===== src/rtl/timer_pkg.sv =====
// Shared definitions for the seconds-timer run-control sequencer and the timer it drives.
package timer_pkg;

  typedef enum logic [2:0] {
    IDLE  = 3'd0,
    RUN   = 3'd1,
    PAUSE = 3'd2,
    DONE  = 3'd3,
    CLEAR = 3'd4
  } state_t;

  // Modulo select codes understood by the timer.
  localparam logic MOD_SHORT = 1'b0;
  localparam logic MOD_LONG  = 1'b1;

  // Bits needed for a counter running 0..n-1 (at least one bit).
  function automatic int unsigned cnt_width(input int unsigned n);
    return (n > 1) ? $clog2(n) : 1;
  endfunction

endpackage


===== src/rtl/timer_seq_ctrl_if.sv =====
// Control/status link between the run sequencer (master) and the BCD timer (slave).
interface timer_seq_ctrl_if;
  logic timer_en;
  logic timer_clr_N;
  logic modulo_sel;
  logic wrap_in;

  modport master (output timer_en, output timer_clr_N, output modulo_sel, input wrap_in);
  modport slave  (input timer_en, input timer_clr_N, input modulo_sel, output wrap_in);
endinterface


===== src/rtl/btn_debounce.sv =====
// Push-button conditioner: 2-FF synchronizer, stability counter, one-cycle press pulse.
module btn_debounce
  import timer_pkg::*;
#(
  parameter int unsigned DEBOUNCE_CYCLES = 1_000_000
) (
  input  logic clk,
  input  logic rst_N,
  input  logic btn_raw,
  output logic btn_level,
  output logic btn_press
);
  localparam int unsigned       CNT_W    = cnt_width(DEBOUNCE_CYCLES);
  localparam logic [CNT_W-1:0]  CNT_LAST = CNT_W'(DEBOUNCE_CYCLES - 1);

  logic [1:0]       sync;
  logic [CNT_W-1:0] cnt;
  logic             level_d;

  always_ff @(posedge clk or negedge rst_N) begin
    if (!rst_N) begin
      sync      <= '0;
      cnt       <= '0;
      btn_level <= 1'b0;
      level_d   <= 1'b0;
      btn_press <= 1'b0;
    end else begin
      sync      <= {sync[0], btn_raw};
      level_d   <= btn_level;
      btn_press <= btn_level & ~level_d;
      // Any sample matching the accepted level restarts the stability count.
      if (sync[1] == btn_level) begin
        cnt <= '0;
      end else if (cnt == CNT_LAST) begin
        cnt       <= '0;
        btn_level <= sync[1];
      end else begin
        cnt <= cnt + CNT_W'(1);
      end
    end
  end

endmodule


===== src/rtl/timer_seq_ctrl.sv =====
// Run-control sequencer for the BCD seconds timer: debounced buttons, IDLE/RUN/PAUSE/DONE
// control, count-enable prescaler, modulo latch and wrap counting up to a limit.
module timer_seq_ctrl
  import timer_pkg::*;
#(
  parameter int unsigned CLK_HZ          = 50_000_000,
  parameter int unsigned TICK_HZ         = 1,
  parameter int unsigned DEBOUNCE_CYCLES = 1_000_000,
  parameter logic [7:0]  WRAP_LIMIT      = 8'd10
) (
  input  logic             clk,
  input  logic             rst_N,
  input  logic             start_btn,
  input  logic             clear_btn,
  input  logic             mode_SW,
  timer_seq_ctrl_if.master tmr,
  output logic             run_LED,
  output logic             done_LED,
  output logic [7:0]       wrap_cnt
);
  localparam int unsigned      TICK_DIV = CLK_HZ / TICK_HZ;
  localparam int unsigned      PRE_W    = cnt_width(TICK_DIV);
  localparam logic [PRE_W-1:0] PRE_LAST = PRE_W'(TICK_DIV - 1);

  logic             start_press;
  logic             clear_press;
  logic [1:0]       btn_level_unused;

  state_t           state, state_nx;
  logic [PRE_W-1:0] presc, presc_nx;
  logic [7:0]       wrap_cnt_nx;
  logic             en_nx;
  logic             terminal;
  logic             wrap_seen;
  logic             limit_hit;

  btn_debounce #(.DEBOUNCE_CYCLES(DEBOUNCE_CYCLES)) u_start_db (
    .clk       (clk),
    .rst_N     (rst_N),
    .btn_raw   (start_btn),
    .btn_level (btn_level_unused[0]),
    .btn_press (start_press)
  );

  btn_debounce #(.DEBOUNCE_CYCLES(DEBOUNCE_CYCLES)) u_clear_db (
    .clk       (clk),
    .rst_N     (rst_N),
    .btn_raw   (clear_btn),
    .btn_level (btn_level_unused[1]),
    .btn_press (clear_press)
  );

  assign terminal  = (presc == PRE_LAST);
  assign wrap_seen = (state == RUN) && tmr.wrap_in;
  assign limit_hit = wrap_seen && ((wrap_cnt + 8'd1) == WRAP_LIMIT);

  always_comb begin
    state_nx    = state;
    presc_nx    = presc;
    wrap_cnt_nx = wrap_cnt;
    en_nx       = 1'b0;
    unique case (state)
      IDLE: begin
        presc_nx = '0;
        if (start_press) state_nx = RUN;
      end
      RUN: begin
        presc_nx = terminal ? '0 : presc + PRE_W'(1);
        // The wrap that reaches the limit also swallows a coincident terminal count.
        en_nx    = terminal && !limit_hit;
        if (wrap_seen && (wrap_cnt < WRAP_LIMIT)) wrap_cnt_nx = wrap_cnt + 8'd1;
        if (limit_hit)        state_nx = DONE;
        else if (start_press) state_nx = PAUSE;
      end
      PAUSE: begin
        if (start_press) state_nx = RUN;
      end
      DONE: begin
        state_nx = DONE;
      end
      CLEAR: begin
        state_nx    = IDLE;
        presc_nx    = '0;
        wrap_cnt_nx = '0;
      end
      default: state_nx = IDLE;
    endcase
    if (clear_press) begin
      state_nx    = CLEAR;
      presc_nx    = '0;
      wrap_cnt_nx = '0;
      en_nx       = 1'b0;
    end
  end

  always_ff @(posedge clk or negedge rst_N) begin
    if (!rst_N) begin
      state           <= IDLE;
      presc           <= '0;
      wrap_cnt        <= '0;
      tmr.timer_en    <= 1'b0;
      tmr.timer_clr_N <= 1'b1;
      tmr.modulo_sel  <= MOD_SHORT;
      run_LED         <= 1'b0;
      done_LED        <= 1'b0;
    end else begin
      state           <= state_nx;
      presc           <= presc_nx;
      wrap_cnt        <= wrap_cnt_nx;
      tmr.timer_en    <= en_nx;
      tmr.timer_clr_N <= (state_nx != CLEAR);
      run_LED         <= (state_nx == RUN);
      done_LED        <= (state_nx == DONE);
      if (state == IDLE) tmr.modulo_sel <= mode_SW ? MOD_LONG : MOD_SHORT;
    end
  end

endmodule


===== src/flat_wrapper.sv =====
// flat-port wrapper written by rule: the top's interface ports become plain ports
module timer_seq_ctrl_flat import timer_pkg::*;
#(
  parameter int unsigned CLK_HZ          = 50_000_000,
  parameter int unsigned TICK_HZ         = 1,
  parameter int unsigned DEBOUNCE_CYCLES = 1_000_000,
  parameter logic [7:0]  WRAP_LIMIT      = 8'd10
)
  (clk, rst_N, start_btn, clear_btn, mode_SW, run_LED, done_LED, wrap_cnt, tmr_timer_en, tmr_timer_clr_N, tmr_modulo_sel, tmr_wrap_in);
  timer_seq_ctrl_if tmr_i ();
  input  logic clk;
  input  logic rst_N;
  input  logic start_btn;
  input  logic clear_btn;
  input  logic mode_SW;
  output logic run_LED;
  output logic done_LED;
  output logic [7:0] wrap_cnt;
  output wire logic [$bits(tmr_i.timer_en)-1:0] tmr_timer_en;
  output wire logic [$bits(tmr_i.timer_clr_N)-1:0] tmr_timer_clr_N;
  output wire logic [$bits(tmr_i.modulo_sel)-1:0] tmr_modulo_sel;
  input wire logic [$bits(tmr_i.wrap_in)-1:0] tmr_wrap_in;
  assign tmr_timer_en = tmr_i.timer_en;
  assign tmr_timer_clr_N = tmr_i.timer_clr_N;
  assign tmr_modulo_sel = tmr_i.modulo_sel;
  assign tmr_i.wrap_in = tmr_wrap_in;
  timer_seq_ctrl #(.CLK_HZ(CLK_HZ), .TICK_HZ(TICK_HZ), .DEBOUNCE_CYCLES(DEBOUNCE_CYCLES), .WRAP_LIMIT(WRAP_LIMIT)) u_core (.clk(clk), .rst_N(rst_N), .start_btn(start_btn), .clear_btn(clear_btn), .mode_SW(mode_SW), .tmr(tmr_i), .run_LED(run_LED), .done_LED(done_LED), .wrap_cnt(wrap_cnt));
endmodule

===== config.mk =====
export PLATFORM = asap7
export DESIGN_NAME = timer_seq_ctrl_flat
export DESIGN_NICKNAME = d
export VERILOG_FILES = /design/src/rtl/timer_pkg.sv /design/src/rtl/timer_seq_ctrl_if.sv /design/src/rtl/btn_debounce.sv /design/src/rtl/timer_seq_ctrl.sv /design/src/flat_wrapper.sv
export SDC_FILE = /design/constraint.sdc
export NUM_CORES = 1
export LEC_CHECK = 0
export ABC_AREA = 1
export BUFFER_PORTS_ARGS = -buffer_cell BUFx2_ASAP7_75t_R
export CORE_AREA = 1 1 12.9 13.1
export CORNER = TC
export CTS_CLUSTER_SIZE = 40
export DETAILED_ROUTE_END_ITERATION = 6
export DIE_AREA = 0 0 13.9 14.1
export PLACE_DENSITY_LB_ADDON = 0.05
export SYNTH_ARGS = -nofsm -noshare
export SYNTH_HDL_FRONTEND = slang
export SYNTH_SLANG_ARGS = --single-unit

===== constraint.sdc =====
# times in ps, capacitances in fF
create_clock -name clk -period 290 [get_ports clk]
set_input_delay 43.5 -clock clk [delete_from_list [all_inputs] [get_ports clk]]
set_output_delay 43.5 -clock clk [all_outputs]
set_load 3 [all_outputs]

==> metrics.md, run 1 <==
| Metric | Value |
|---|---|
| Status | completed |
| Gpl congestion | 0.507 |
| CP Launch Type | flip-flop |
| # diodes | 0 |
| Post-Syn Area | 76.9 µm² |
| Pleak | 68.4 nW |
| Via count | 4,756 |
| Worst hold path type | in2reg |
| Logic pwr share | 7.2% |
| Layout cell share with drive strength beyond 1 | 25.0% |
| Fillers | 775 |
| RSZ-0062 raised after global routing | yes |
| Dpl hpwl | 881 µm |
| Endpoints failing hold | 0 |
| Clk slew on worst S/H paths | 27 ps |
| Post-synth cell types | 35 |
| Max-cap violations | 0 |
| CTS root buf | BUFx4 |
| Total wire length | 1.14 mm |
| Max stage delay on crit path | 65 ps |
| Worst VDD drop | 0.00168 V |
| Drt pass-1 iters | 3 |
| WP buf/inv | 3 |
| Most frequent cells in the layout | 92 x INVx1, 92 x DFFASRHQNx1, 92 x TIEHIx1 |
| Worst path top cell family by delay | simple AND/OR/NAND/NOR gates |
| Layout area overhead | 17.0% |
| Clk pwr share | 46.5% |
| GRT Overall Usage | 7.76% |
| Crit end category | flip-flop |
| Net switching power | 0.000149 W |
| GRT overflow | 0 |
| H-tree Lvls | 3 |
| CTS Buf Count | 9 |
| Sw Share | 32.1% |
| Num Clock Sinks | 92 |
| Actual slew at the worst max-slew pin | 121 ps |
| Setup TNS | 0 ps |
| Pin count of the biggest net entering global routing | 32 |
| Sequential power share | 46.3% |
| Placement Cell Area | 86.5 µm² |
| CP max FO | 9 |
| Fin. max-slew vios | 0 |
| F_max | 3.49 GHz |
| Drt via density | 5.97 |
| Power Internal | 0.000315 W |
| Setup Crit Path Kind | reg2reg |
| Initial Util | 54.7% |
| Iter 0 DRT Violations | 69 |
| Yosys warnings | 1 |
| Critical Path RT | 339 ps |
| Design area | 90.0 µm² |
| Period utilization | 98.9% |
| Clk_skew | 4.03 ps |
| R2R Setup Slk | 3 ps |
| Chip height | 14.1 µm |
| Routed Antenna Nets | 0 |
| CTS tree | done |
| Multi-input logic area | 37.0 µm² |
| Wirelength per Cell | 1.43 µm |
| Worst EP arrival | 335 ps |
| Worst skew pair latency | 65 ps |
| # setup viols final | 0 |
| Worst path cell trace | INVx1 -> AO21x2 -> AND2x4 -> INVx4 -> BUFx4f -> NAND2x2 -> NOR2x1 -> NAND2x1 -> NAND2x1 -> AND3x4 |
| Gate Count Post-Synth | 543 |
| Num rows | 44 |
| Critical-path top delay cell | DFFASRHQNx1 |
| Slew Limit Headroom | 62.3% |
| Die Wd | 13.9 µm |
| Minimum clock period | 287 ps |
| Post-route DRC | 0 |
| CP dominant cell by count | NAND2x1 |
| WP depth | 10 |
| CTS max path bufs | 2 |
| Full die area | 196 µm² |
| PortBufs | 18 |
| Pwr Total | 0.000464 W |
| Register bit total from synthesis | 92 |
| Placeable Area | 140 µm² |
| Sequential share of the synthesized area | 45.4% |
| Min-Delay Path Depth | 3 |
| Area occupied by registers | 34.9 µm² |
| Global-route wire length before repair | 2.00 mm |
| Reg2Reg Depth | 10 |
| Vias in the first global route | 4,629 |
| Ports | 19 |
| Syn Area/Cell | 0.142 µm² |
| Power Density | 5160 nW/µm² |
| Final nets | 709 |
## synth_stat cells
master       number  share of area [%]
AND2x2           32                3.6
AND2x4            2               0.38
AND3x1           30                3.4
AND3x4           11                2.9
AND4x1            7               0.93
AO21x1           25                2.8
AO21x2            1               0.13
AOI21x1          20                3.0
BUFx12f           1               0.34
BUFx2             1              0.095
BUFx3             1               0.11
BUFx6f            1               0.19
DFFASRHQNx1      92                 45
INVx1            93                5.3
INVx2             5               0.38
INVx3             2               0.19
NAND2x1          64                7.3
NAND2x2           5               0.95
NAND3x1          10                2.1
NAND3x2           3                1.1
NOR2x1           65                7.4
NOR2x2            7                1.3
NOR3x1            7                1.5
NOR3x2            2               0.76
OA211x2           1               0.15
OA21x2           14                1.9
OAI21x1          19                2.9
OR2x2             3               0.34
OR3x1             3               0.34
OR4x1             5               0.66
OR5x1             1               0.15
TIEHIx1           1              0.057
XNOR2x2           1               0.21
XOR2x1            1               0.23
XOR2x2            7                1.5
## power groups by stage
| stage | Clock (W) | Combinational, W | Sequential (W) |
|---|---|---|---|
| floorplan | 0 | 0.0000184 | 0.000222 |
| global placement | 0 | 0.0000302 | 0.000222 |
| detailed placement | 0 | 0.0000303 | 0.000222 |
| CTS | 0.000223 | 0.0000319 | 0.000215 |
| global route | 0.000235 | 0.0000364 | 0.000215 |
| finish | 0.000216 | 0.0000336 | 0.000215 |
## cell families after synthesis
family / Yosys count / share of synthesized area [%]
xor+xnor: 9 / 1.90
flops: 92 / 45.4
simple gates: 257 / 35.2
buf+inv: 104 / 6.60
compound gates: 80 / 10.9
other cells: 1 / 0.0569
## per-layer routing
layer | GRT usage, % | wire (µm) | vias to the layer above | part of all wire, %
M2 | 16.8 | 445 | 2661 | 39
M1 | - | - | 1922 | -
M5 | 2.53 | 24 | 0 | 2.1
M3 | 16.9 | 608 | 148 | 53
M6 | 0 | 0 | 0 | 0
M4 | 1.44 | 60 | 25 | 5.3
M7 | 0 | 0 | - | 0
## area by class of cell
class                      count  area share [%]
tie                           92            4.47
tap                           88            2.85
clock inverter                 3           0.259
sequential                    92            38.8
multi-input combinational    346            41.2
inverter                     100            5.04
clock buffer                  13            1.60
timing repair buffer          62            5.87
## worst reg2reg max path: stages, from the launching register on
cell and delay, ps:
DFFASRHQNx1 65, INVx1 18, AO21x2 32, AND2x4 23, INVx4 17, BUFx4f 25, NAND2x2 12, NOR2x1 18
NAND2x1 18, NAND2x1 17, AND3x4 28
## final timing paths
check                                               startpoint                                  end
min                                                    mode_SW    u_core.tmr.modulo_sel$_DFFE_PN0P_
min in group asynchronous                                rst_N       u_core.wrap_cnt[6]$_DFFE_PN0P_
max                                  u_core.state[1]$_DFF_PN0_          u_core.presc[7]$_DFFE_PN0P_
max reg2reg                          u_core.state[1]$_DFF_PN0_          u_core.presc[7]$_DFFE_PN0P_
max in group asynchronous                                rst_N  u_core.u_start_db.cnt[17]$_DFF_PN0_
min reg2reg                u_core.u_clear_db.sync[0]$_DFF_PN0_  u_core.u_clear_db.sync[1]$_DFF_PN0_
## flip-flops by register name, summed over array words and instances (netlist names)
| signal | flops |
|---|---|
| u_core.presc | 26 |
| u_core.u_clear_db.cnt | 20 |
| u_core.u_start_db.cnt | 20 |
| u_core.wrap_cnt | 8 |
| u_core.state | 3 |
| u_core.u_clear_db.sync | 2 |
| u_core.u_start_db.sync | 2 |
| u_core.done_LED | 1 |
| u_core.run_LED | 1 |
| u_core.tmr.modulo_sel | 1 |
| u_core.tmr.timer_clr_N | 1 |
| u_core.tmr.timer_en | 1 |
| u_core.u_clear_db.btn_level | 1 |
| u_core.u_clear_db.btn_press | 1 |
| u_core.u_clear_db.level_d | 1 |
| u_core.u_start_db.btn_level | 1 |
| u_core.u_start_db.btn_press | 1 |
| u_core.u_start_db.level_d | 1 |
## metrics by stage
step	instances	hold WS (ps)	worst slack (ps)	util, %
final	796	9.57	3.09	64.1
after global placement	761	47.1	3.77	61.6
after CTS	784	6.42	0.478	63.1
after floorplan	634	16.8	6.21	-
after detailed placement	761	47.5	0.997	61.6
after global routing	796	4.32	-6.24	64.1
## what timing repair did
item | CTS | global route
pin swaps | 0 | 4
hold buffers | 7 | 0
endpoints found under the hold margin | 29 | 0
setup buffers | 0 | 12
gates resized for setup | 1 | 4
endpoints found under the setup margin | 1 | 28
No activity file was read; power rests on OpenSTA's default activity.
==> run 2, diff against run 1 <==
--- a/config.mk
+++ b/config.mk
@@ -5,13 +5,13 @@
 export SDC_FILE = /design/constraint.sdc
 export NUM_CORES = 1
 export LEC_CHECK = 0
-export ABC_AREA = 1
 export BUFFER_PORTS_ARGS = -buffer_cell BUFx2_ASAP7_75t_R
-export CORE_AREA = 1 1 12.9 13.1
+export CAP_MARGIN = 30
+export CORE_AREA = 1 1 12 12.2
 export CORNER = TC
 export CTS_CLUSTER_SIZE = 40
 export DETAILED_ROUTE_END_ITERATION = 6
-export DIE_AREA = 0 0 13.9 14.1
+export DIE_AREA = 0 0 13 13.2
 export PLACE_DENSITY_LB_ADDON = 0.05
 export SYNTH_ARGS = -nofsm -noshare
 export SYNTH_HDL_FRONTEND = slang
==> run 2 against run 1 <==
Net effect: the flow now finishes with violations (negative setup slack); core utilization rose by 3.2 points; maximum frequency is 2.4% lower; largest power group is now registers; final cell count down 13%; total power rose by 3.1%; critical path depth fell by 4; highest routed layer unchanged; synthesized cell count decreased by 21%; clock power barely moved.
==> metrics.md, run 2 <==
| Metric | Value |
|---|---|
| Global-route wire length before repair | 1.86 mm (-6.7%) |
| Vias in the first global route | 4,196 (-9.4%) |
| CTS root buf | BUFx4 |
| Post-Route Utilization | 67.2% (+3.2 points) |
| Routed Antenna Nets | 0 (unchanged) |
| Sw Share | 35.4% (+3.3 points) |
| GRT overflow | 0 (unchanged) |
| # setup viols final | 3 (+3) |
| Clk_skew | 5.61 ps (+1.58 ps) |
| Critical Path RT | 341 ps (+2 ps) |
| CP Launch Type | flip-flop |
| Wl on M2 | 432 µm (-2.9%) |
| RSZ-0062 raised after global routing | yes |
| F_max | 3.40 GHz (-2.4%) |
| Placeable Area | 121 µm² (-14%) |
| Post-Syn Area | 66.4 µm² (-14%) |
| Reg2Reg Launch Point | u_core.u_start_db.cnt[0]$_DFF_PN0_ |
| Layout area overhead | 23.0% |
| Fin cells | 694 (-13%) |
| Failing checks | negative setup slack |
| Top FF cell, synth | DFFASRHQNx1 |
| Pin count of the biggest net entering global routing | 34 (+6.3%) |
| H-tree Lvls | 3 (unchanged) |
| Fin. max-slew vios | 0 (unchanged) |
| Period utilization | 101% (+2.4 points) |
| Reg2Reg Depth | 6 (-4) |
| CTS tree | done |
| Final nets | 613 (-14%) |
| Yosys warnings | 1 (unchanged) |
| Register bit total from synthesis | 92 (unchanged) |
| Full die area | 172 µm² (-12%) |
| Status | finished with violations |
| CP max FO | 3 (-6) |
| Max stage delay on crit path | 66 ps (about the same) |
| DR WL M4 | 72 µm (+20%) |
| Post-synth cell types | 32 (-8.6%) |
| CTS max path bufs | 2 (unchanged) |
| Clk pwr share | 45.2% (-1.3 points) |
| Pwr Total | 0.000478 W (+3.1%) |
| Chip height | 13.2 µm (-6.4%) |
| Actual slew at the worst max-slew pin | 109 ps (-11.8 ps) |
| Slew Limit Headroom | 66.0% (+3.7 points) |
| Power Density | 5860 nW/µm² (+14%) |
| Power Internal | 0.000309 W (-1.9%) |
| Ys async rst share | 100% (unchanged) |
| Dpl hpwl | 788 µm (-11%) |
| Worst hold path type | in2reg |
| Most frequent cells in the layout | 92 x DFFASRHQNx1, 92 x TIEHIx1, 63 x BUFx3 |
| Setup TNS | -7.68 ps (-7.68 ps) |
| Net switching power | 0.000169 W (+14%) |
| Largest area contributor in the netlist | DFFASRHQNx1 |
| Post-route DRC | 0 (unchanged) |
| Drt via density | 6.44 (+7.7%) |
| Minimum clock period | 294 ps (+7.04 ps) |
| Setup WS pre-CTS | 0.699 ps (-0.299 ps) |
| Layout cell share with drive strength beyond 1 | 30.1% (+5.1 points) |
| Gpl congestion | 0.525 (+3.7%) |
| Iter 0 DRT Violations | 88 (+28%) |
| Critical-path top delay cell | DFFASRHQNx1 |
| Critical path capture point | u_core.u_start_db.cnt[17]$_DFF_PN0_ |
| Ports | 19 (unchanged) |
| Max-cap violations | 0 (unchanged) |
| Wirelength per Cell | 1.59 µm (+11%) |
| Via count | 4,467 (-6.1%) |
| Largest cells by area after synthesis | DFFASRHQNx1 53%, AND3x1 6.6%, NAND2x1 5.8% |
| Num rows | 41 (-6.8%) |
| Worst path cell trace | OR5x1 -> OR4x1 -> BUFx3 -> OR3x1 -> XOR2x2 -> AND2x2 |
| R2R Setup Slk | -4 ps (-7 ps) |
| Synth top area share | 52.5% (+7.2 points) |
| Setup Crit Path Kind | reg2reg |
| Placed insts | 661 (-13%) |
| Number of flip-flops in the largest register | 26 (unchanged) |
| Sequential power share | 47.5% (+1.2 points) |
| PortBufs | 18 (unchanged) |
| Endpoints failing hold | 0 (unchanged) |
| Pleak | 65.5 nW (-4.3%) |
| Crit end category | flip-flop |
| Drt pass-1 iters | 3 (unchanged) |
| Critical R2R Capture | u_core.u_start_db.cnt[17]$_DFF_PN0_ |
| Most frequent cells after synthesis | 92 x DFFASRHQNx1, 50 x AND3x1, 44 x NAND2x1 |
| Initial Util | 54.7% (about the same) |
| Total wire length | 1.10 mm (-3.3%) |
| GRT Overall Usage | 8.12% (+0.36 points) |
| Clk slew on worst S/H paths | 31 ps (+4 ps) |
| CP Launch Point | u_core.u_start_db.cnt[0]$_DFF_PN0_ |
| CTS Buf Count | 9 (unchanged) |
| Worst Hold Launch | clear_btn |
| Routed wl M3 | 575 µm (-5.4%) |
| Biggest regs | u_core.presc x26, u_core.u_clear_db.cnt x20, u_core.u_start_db.cnt x20 |
| Count leader, synth | DFFASRHQNx1 |
| Worst skew pair latency | 67 ps (+3 ps) |
| Syn Area/Cell | 0.155 µm² (+9.8%) |
| Num Clock Sinks | 92 (unchanged) |
| # diodes | 0 (unchanged) |
| PnR worst setup slack | -3.96 ps (-7.04 ps) |
| Worst EP arrival | 345 ps (+9 ps) |
| Gate Count Post-Synth | 427 (-21%) |
| Sequential share of the synthesized area | 52.5% (+7.2 points) |
| Die Wd | 13 µm (-6.5%) |
| Worst VDD drop | 0.00430 V (+160%) |
| Top reg by flops | u_core.presc |
| Logic pwr share | 7.3% (about the same) |
[run 2: changes by cell type after synthesis, sizes merged, moves of 8 or more]
| cell | delta |
|---|---|
| OR2 | +11 |
| OR5 | +9 |
| INV | -64 |
| AND3 | +10 |
| NOR2 | -59 |
| OA21 | -8 |
| NAND3 | -13 |
| AO21 | -15 |
| AOI21 | -16 |
| BUF | +9 |
| OR3 | +26 |
| OR4 | +9 |
| NAND2 | -25 |
[run 2: routing by layer]
layer / vias to the layer above / share of wire (%) / GRT usage (%)
M7: - / 0 / 0
M6: 0 / 0 / 0
M5: 0 / 1.7 / 1.96
M4: 23 / 6.5 / 1.96
M3: 192 / 52 / 16.7
M2: 2519 / 39 / 19.3
M1: 1733 / - / -
[run 2: timing repair]
item | in CTS | in global routing
setup buffers | 3 | 5
resized for setup | 0 | 2
hold buffers | 8 | 1
pin swaps | 3 | 5
endpoints found under the setup margin | 7 | 13
endpoints found under the hold margin | 27 | 1
[run 2: cell families after synthesis]
family                    after synthesis  synth area share (%)
and+or+nand+nor                       219                  30.3
DFF                                    92                  52.5
buffers and inverters                  49                  3.84
AOI/OAI and AO/OA                      47                  8.66
xor gates and xnor gates               19                  4.59
other                                   1                0.0659
[run 2: critical path, delay by kind of cell (launching register included)]
kind / cells / cell delay, ps
DFF: 1 / 66
and+or+nand+nor: 4 / 152
buffers and inverters: 1 / 23
xor gates and xnor gates: 1 / 36
[run 2: per-stage QoR]
stage	instance area, µm²	hold slack (ps)
after floorplan	70.4	16.8
after global placement	78.1	47.2
after detailed placement	78.1	47.6
after CTS	81.0	2.19
after global routing	81.6	4.03
final	81.6	7.25
[run 2: worst min-delay path by stage]
stage | end | slack (ps) | cells past startpoint
after floorplan | u_core.tmr.timer_clr_N$_DFF_PN1_ | 17 | 0
after global placement | u_core.u_start_db.sync[1]$_DFF_PN0_ | 47 | 1
after detailed placement | u_core.u_clear_db.sync[1]$_DFF_PN0_ | 48 | 1
after CTS | u_core.tmr.modulo_sel$_DFFE_PN0P_ | 2 | 4
after global routing | u_core.u_clear_db.sync[0]$_DFF_PN0_ | 4 | 3
final | u_core.u_clear_db.sync[0]$_DFF_PN0_ | 7 | 3
[run 2: area by class of cell]
class	instances	area, µm²
Clock buffer	9	0.919
Clock inverter	7	1.15
Fill cell	677	39.7
Inverter	36	1.57
Multi-Input combinational cell	285	29.0
Sequential cell	92	34.9
Tap cell	82	2.39
Tie cell	92	4.02
Timing Repair Buffer	91	7.70
[run 2: power groups by stage]
stage,Combinational (W),Clock (W),Sequential [W]
2_1_floorplan,0.0000168,0,0.000236
3_3_place_gp,0.0000313,0,0.000235
3_5_place_dp,0.0000317,0,0.000235
4_1_cts,0.0000340,0.000220,0.000227
5_1_grt,0.0000378,0.000230,0.000227
6_report,0.0000351,0.000216,0.000227
==> run 3, diff against run 2 <==
--- a/config.mk
+++ b/config.mk
@@ -5,13 +5,14 @@
 export SDC_FILE = /design/constraint.sdc
 export NUM_CORES = 1
 export LEC_CHECK = 0
+export ABC_AREA = 1
 export BUFFER_PORTS_ARGS = -buffer_cell BUFx2_ASAP7_75t_R
 export CAP_MARGIN = 30
-export CORE_AREA = 1 1 12 12.2
+export CORE_AREA = 1 1 13.6 13.8
 export CORNER = TC
 export CTS_CLUSTER_SIZE = 40
 export DETAILED_ROUTE_END_ITERATION = 6
-export DIE_AREA = 0 0 13 13.2
+export DIE_AREA = 0 0 14.6 14.8
 export PLACE_DENSITY_LB_ADDON = 0.05
 export SYNTH_ARGS = -nofsm -noshare
 export SYNTH_HDL_FRONTEND = slang
==> run 3 against run 2 <==
Net effect: the flow now finishes without violations; clock power rose by 9.3%; global-route usage down 1.1 points; count of clock-buffer cells in the layout rose by 5; highest routed layer unchanged.
==> metrics.md, run 3 (synthesized netlist as in run 1, its figures left out) <==
| Metric | Value |
|---|---|
| GRT overflow | 0 (unchanged) |
| Slew Limit Headroom | 57.5% (-8.5 points) |
| CTS Buf Count | 9 (unchanged) |
| Setup Crit Path Kind | reg2reg |
| Design area | 89.5 µm² (+9.7%) |
| Ports | 19 (unchanged) |
| Critical Path RT | 338 ps (-3 ps) |
| Clk pwr share | 48.8% (+3.6 points) |
| Clk slew on worst S/H paths | 27 ps (-4 ps) |
| CTS root buf | BUFx4 |
| # setup viols final | 0 (-3) |
| Chip height | 14.8 µm (+12%) |
| Drt via density | 5.96 (-7.3%) |
| Total wire length | 1.15 mm (+4.8%) |
| Actual slew at the worst max-slew pin | 136 ps (+27.2 ps) |
| Power Density | 5410 nW/µm² (-7.7%) |
| Num Clock Sinks | 92 (unchanged) |
| F_max | 3.61 GHz (+6.0%) |
| # diodes | 0 (unchanged) |
| Max-cap violations | 0 (unchanged) |
| Number of flip-flops in the largest register | 26 (unchanged) |
| Pleak | 66.8 nW (+2.0%) |
| Critical-path top delay cell | DFFASRHQNx1 |
| RSZ-0062 raised after global routing | no |
| Dpl hpwl | 897 µm (+14%) |
| Iter 0 DRT Violations | 90 (+2.3%) |
| Fillers | 855 (+26%) |
| Logic pwr share | 6.9% (-0.4 points) |
| CTS max path bufs | 2 (unchanged) |
| Final nets | 699 (+14%) |
| Die Wd | 14.6 µm (+12%) |
| Pin count of the biggest net entering global routing | 35 (+2.9%) |
| CP dominant cell by count | NOR2x2 |
| Setup TNS | 0 ps (+7.68 ps) |
| Net switching power | 0.000151 W (-11%) |
| Vias in the first global route | 4,418 (+5.3%) |
| PortBufs | 18 (unchanged) |
| Power Internal | 0.000333 W (+7.8%) |
| Biggest regs | u_core.presc x26, u_core.u_clear_db.cnt x20, u_core.u_start_db.cnt x20 |
| H-tree Lvls | 3 (unchanged) |
| Sw Share | 31.2% (-4.2 points) |
| Worst path cell trace | NOR2x2 -> NAND2x2 -> XOR2x1 -> NOR2x1 -> NAND2x1 -> INVx1 -> AOI21x1 -> OAI21x1 -> NOR2x2 |
| Min Hold Slack | 4.35 ps (-2.90 ps) |
| CTS tree | done |
| Placement Cell Area | 86.6 µm² (+11%) |
| Sequential power share | 44.3% (-3.2 points) |
| Post-Route Utilization | 56.3% (-11 points) |
| Post-route DRC | 0 (unchanged) |
| Layout cell share with drive strength beyond 1 | 24.1% (-6.0 points) |
| Worst EP arrival | 325 ps (-19 ps) |
| Global-route wire length before repair | 1.97 mm (+5.6%) |
| GRT Overall Usage | 7.02% (-1.1 points) |
| Worst hold path type | in2async |
| Worst VDD drop | 0.00272 V (-37%) |
| Routed Antenna Nets | 0 (unchanged) |
| Wirelength per Cell | 1.46 µm (-8.2%) |
| Minimum clock period | 277 ps (-16.6 ps) |
| Drt pass-1 iters | 3 (unchanged) |
| Via count | 4,724 (+5.8%) |
| CP max FO | 5 (+2) |
| Gpl congestion | 0.553 (+5.3%) |
| Worst skew pair latency | 65 ps (-2 ps) |
| Num rows | 47 (+15%) |
| Worst path top cell family by delay | simple AND/OR/NAND/NOR gates |
| Pwr Total | 0.000484 W (+1.2%) |
| Crit end category | flip-flop |
| Top reg by flops | u_core.presc |
| Clk_skew | 4.55 ps (-1.06 ps) |
| Placeable Area | 159 µm² (+31%) |
| WP buf/inv | 1 (unchanged) |
| Period utilization | 95.7% (-5.7 points) |
| Fin. max-slew vios | 0 (unchanged) |
| Full die area | 216 µm² (+26%) |
| Most frequent cells in the layout | 92 x INVx1, 92 x DFFASRHQNx1, 92 x TIEHIx1 |
| Status | completed |
| Initial Util | 48.4% (-6.3 points) |
| Layout area overhead | 16.5% |
| CP Launch Type | flip-flop |
| Endpoints failing hold | 0 (unchanged) |
| Max stage delay on crit path | 79 ps (+13 ps) |
run 3: path summary, 6_finish.rpt:
kind / slack [ps] / from / end / cells past startpoint
max: 13 / u_core.wrap_cnt[1]$_DFFE_PN0P_ / u_core.run_LED$_DFF_PN0_ / 9
min: 4 / rst_N / u_core.u_start_db.cnt[18]$_DFF_PN0_ / 2
max reg2reg: 13 / u_core.wrap_cnt[1]$_DFFE_PN0P_ / u_core.run_LED$_DFF_PN0_ / 9
min reg2reg: 46 / u_core.u_clear_db.sync[0]$_DFF_PN0_ / u_core.u_clear_db.sync[1]$_DFF_PN0_ / 1
max in group asynchronous: 190 / rst_N / u_core.u_clear_db.cnt[19]$_DFF_PN0_ / 3
min in group clk: 10 / mode_SW / u_core.tmr.modulo_sel$_DFFE_PN0P_ / 3
run 3: per-layer routing:
metal / vias up / global-route usage, % / routed length [µm]
M5: 0 / 2.42 / 28
M4: 26 / 1.40 / 53
M3: 130 / 14.4 / 586
M2: 2667 / 16.0 / 484
M1: 1901 / - / -
M6: 0 / 0 / 0
M7: - / 0 / 0
run 3: area by class of cell:
| class | count | area, µm² | area share (%) |
|---|---|---|---|
| tie cells | 92 | 4.02 | 4.49 |
| clock inverters | 2 | 0.175 | 0.195 |
| repair buffers | 52 | 4.34 | 4.85 |
| multi-input cells | 346 | 37.1 | 41.5 |
| inverters | 100 | 4.52 | 5.05 |
| clock buffers | 14 | 1.72 | 1.92 |
| flip-flops and latches | 92 | 34.9 | 39.0 |
| well taps | 94 | 2.74 | 3.06 |
run 3: stage by stage:
| stage | std cells | worst slack, ps |
|---|---|---|
| floorplan | 634 | 6.21 |
| global placement | 767 | 10.4 |
| detailed placement | 767 | 3.61 |
| CTS | 788 | 5.53 |
| global route | 792 | 1.12 |
| finish | 792 | 12.6 |
run 3: power by group through the flow:
| stage | registers, W | clock network, W | logic [W] |
|---|---|---|---|
| final | 0.000215 | 0.000236 | 0.0000334 |
| after CTS | 0.000215 | 0.000244 | 0.0000314 |
| after global placement | 0.000222 | 0 | 0.0000301 |
| after detailed placement | 0.000222 | 0 | 0.0000302 |
| after global routing | 0.000215 | 0.000253 | 0.0000360 |
| after floorplan | 0.000222 | 0 | 0.0000184 |
run 3: repair_timing:
| action | CTS | global route |
|---|---|---|
| setup buffers | 0 | 4 |
| endpoints found under the setup margin | 0 | 15 |
| gates resized for setup | 0 | 6 |
| endpoints found under the hold margin | 32 | 0 |
| hold buffers | 5 | 0 |
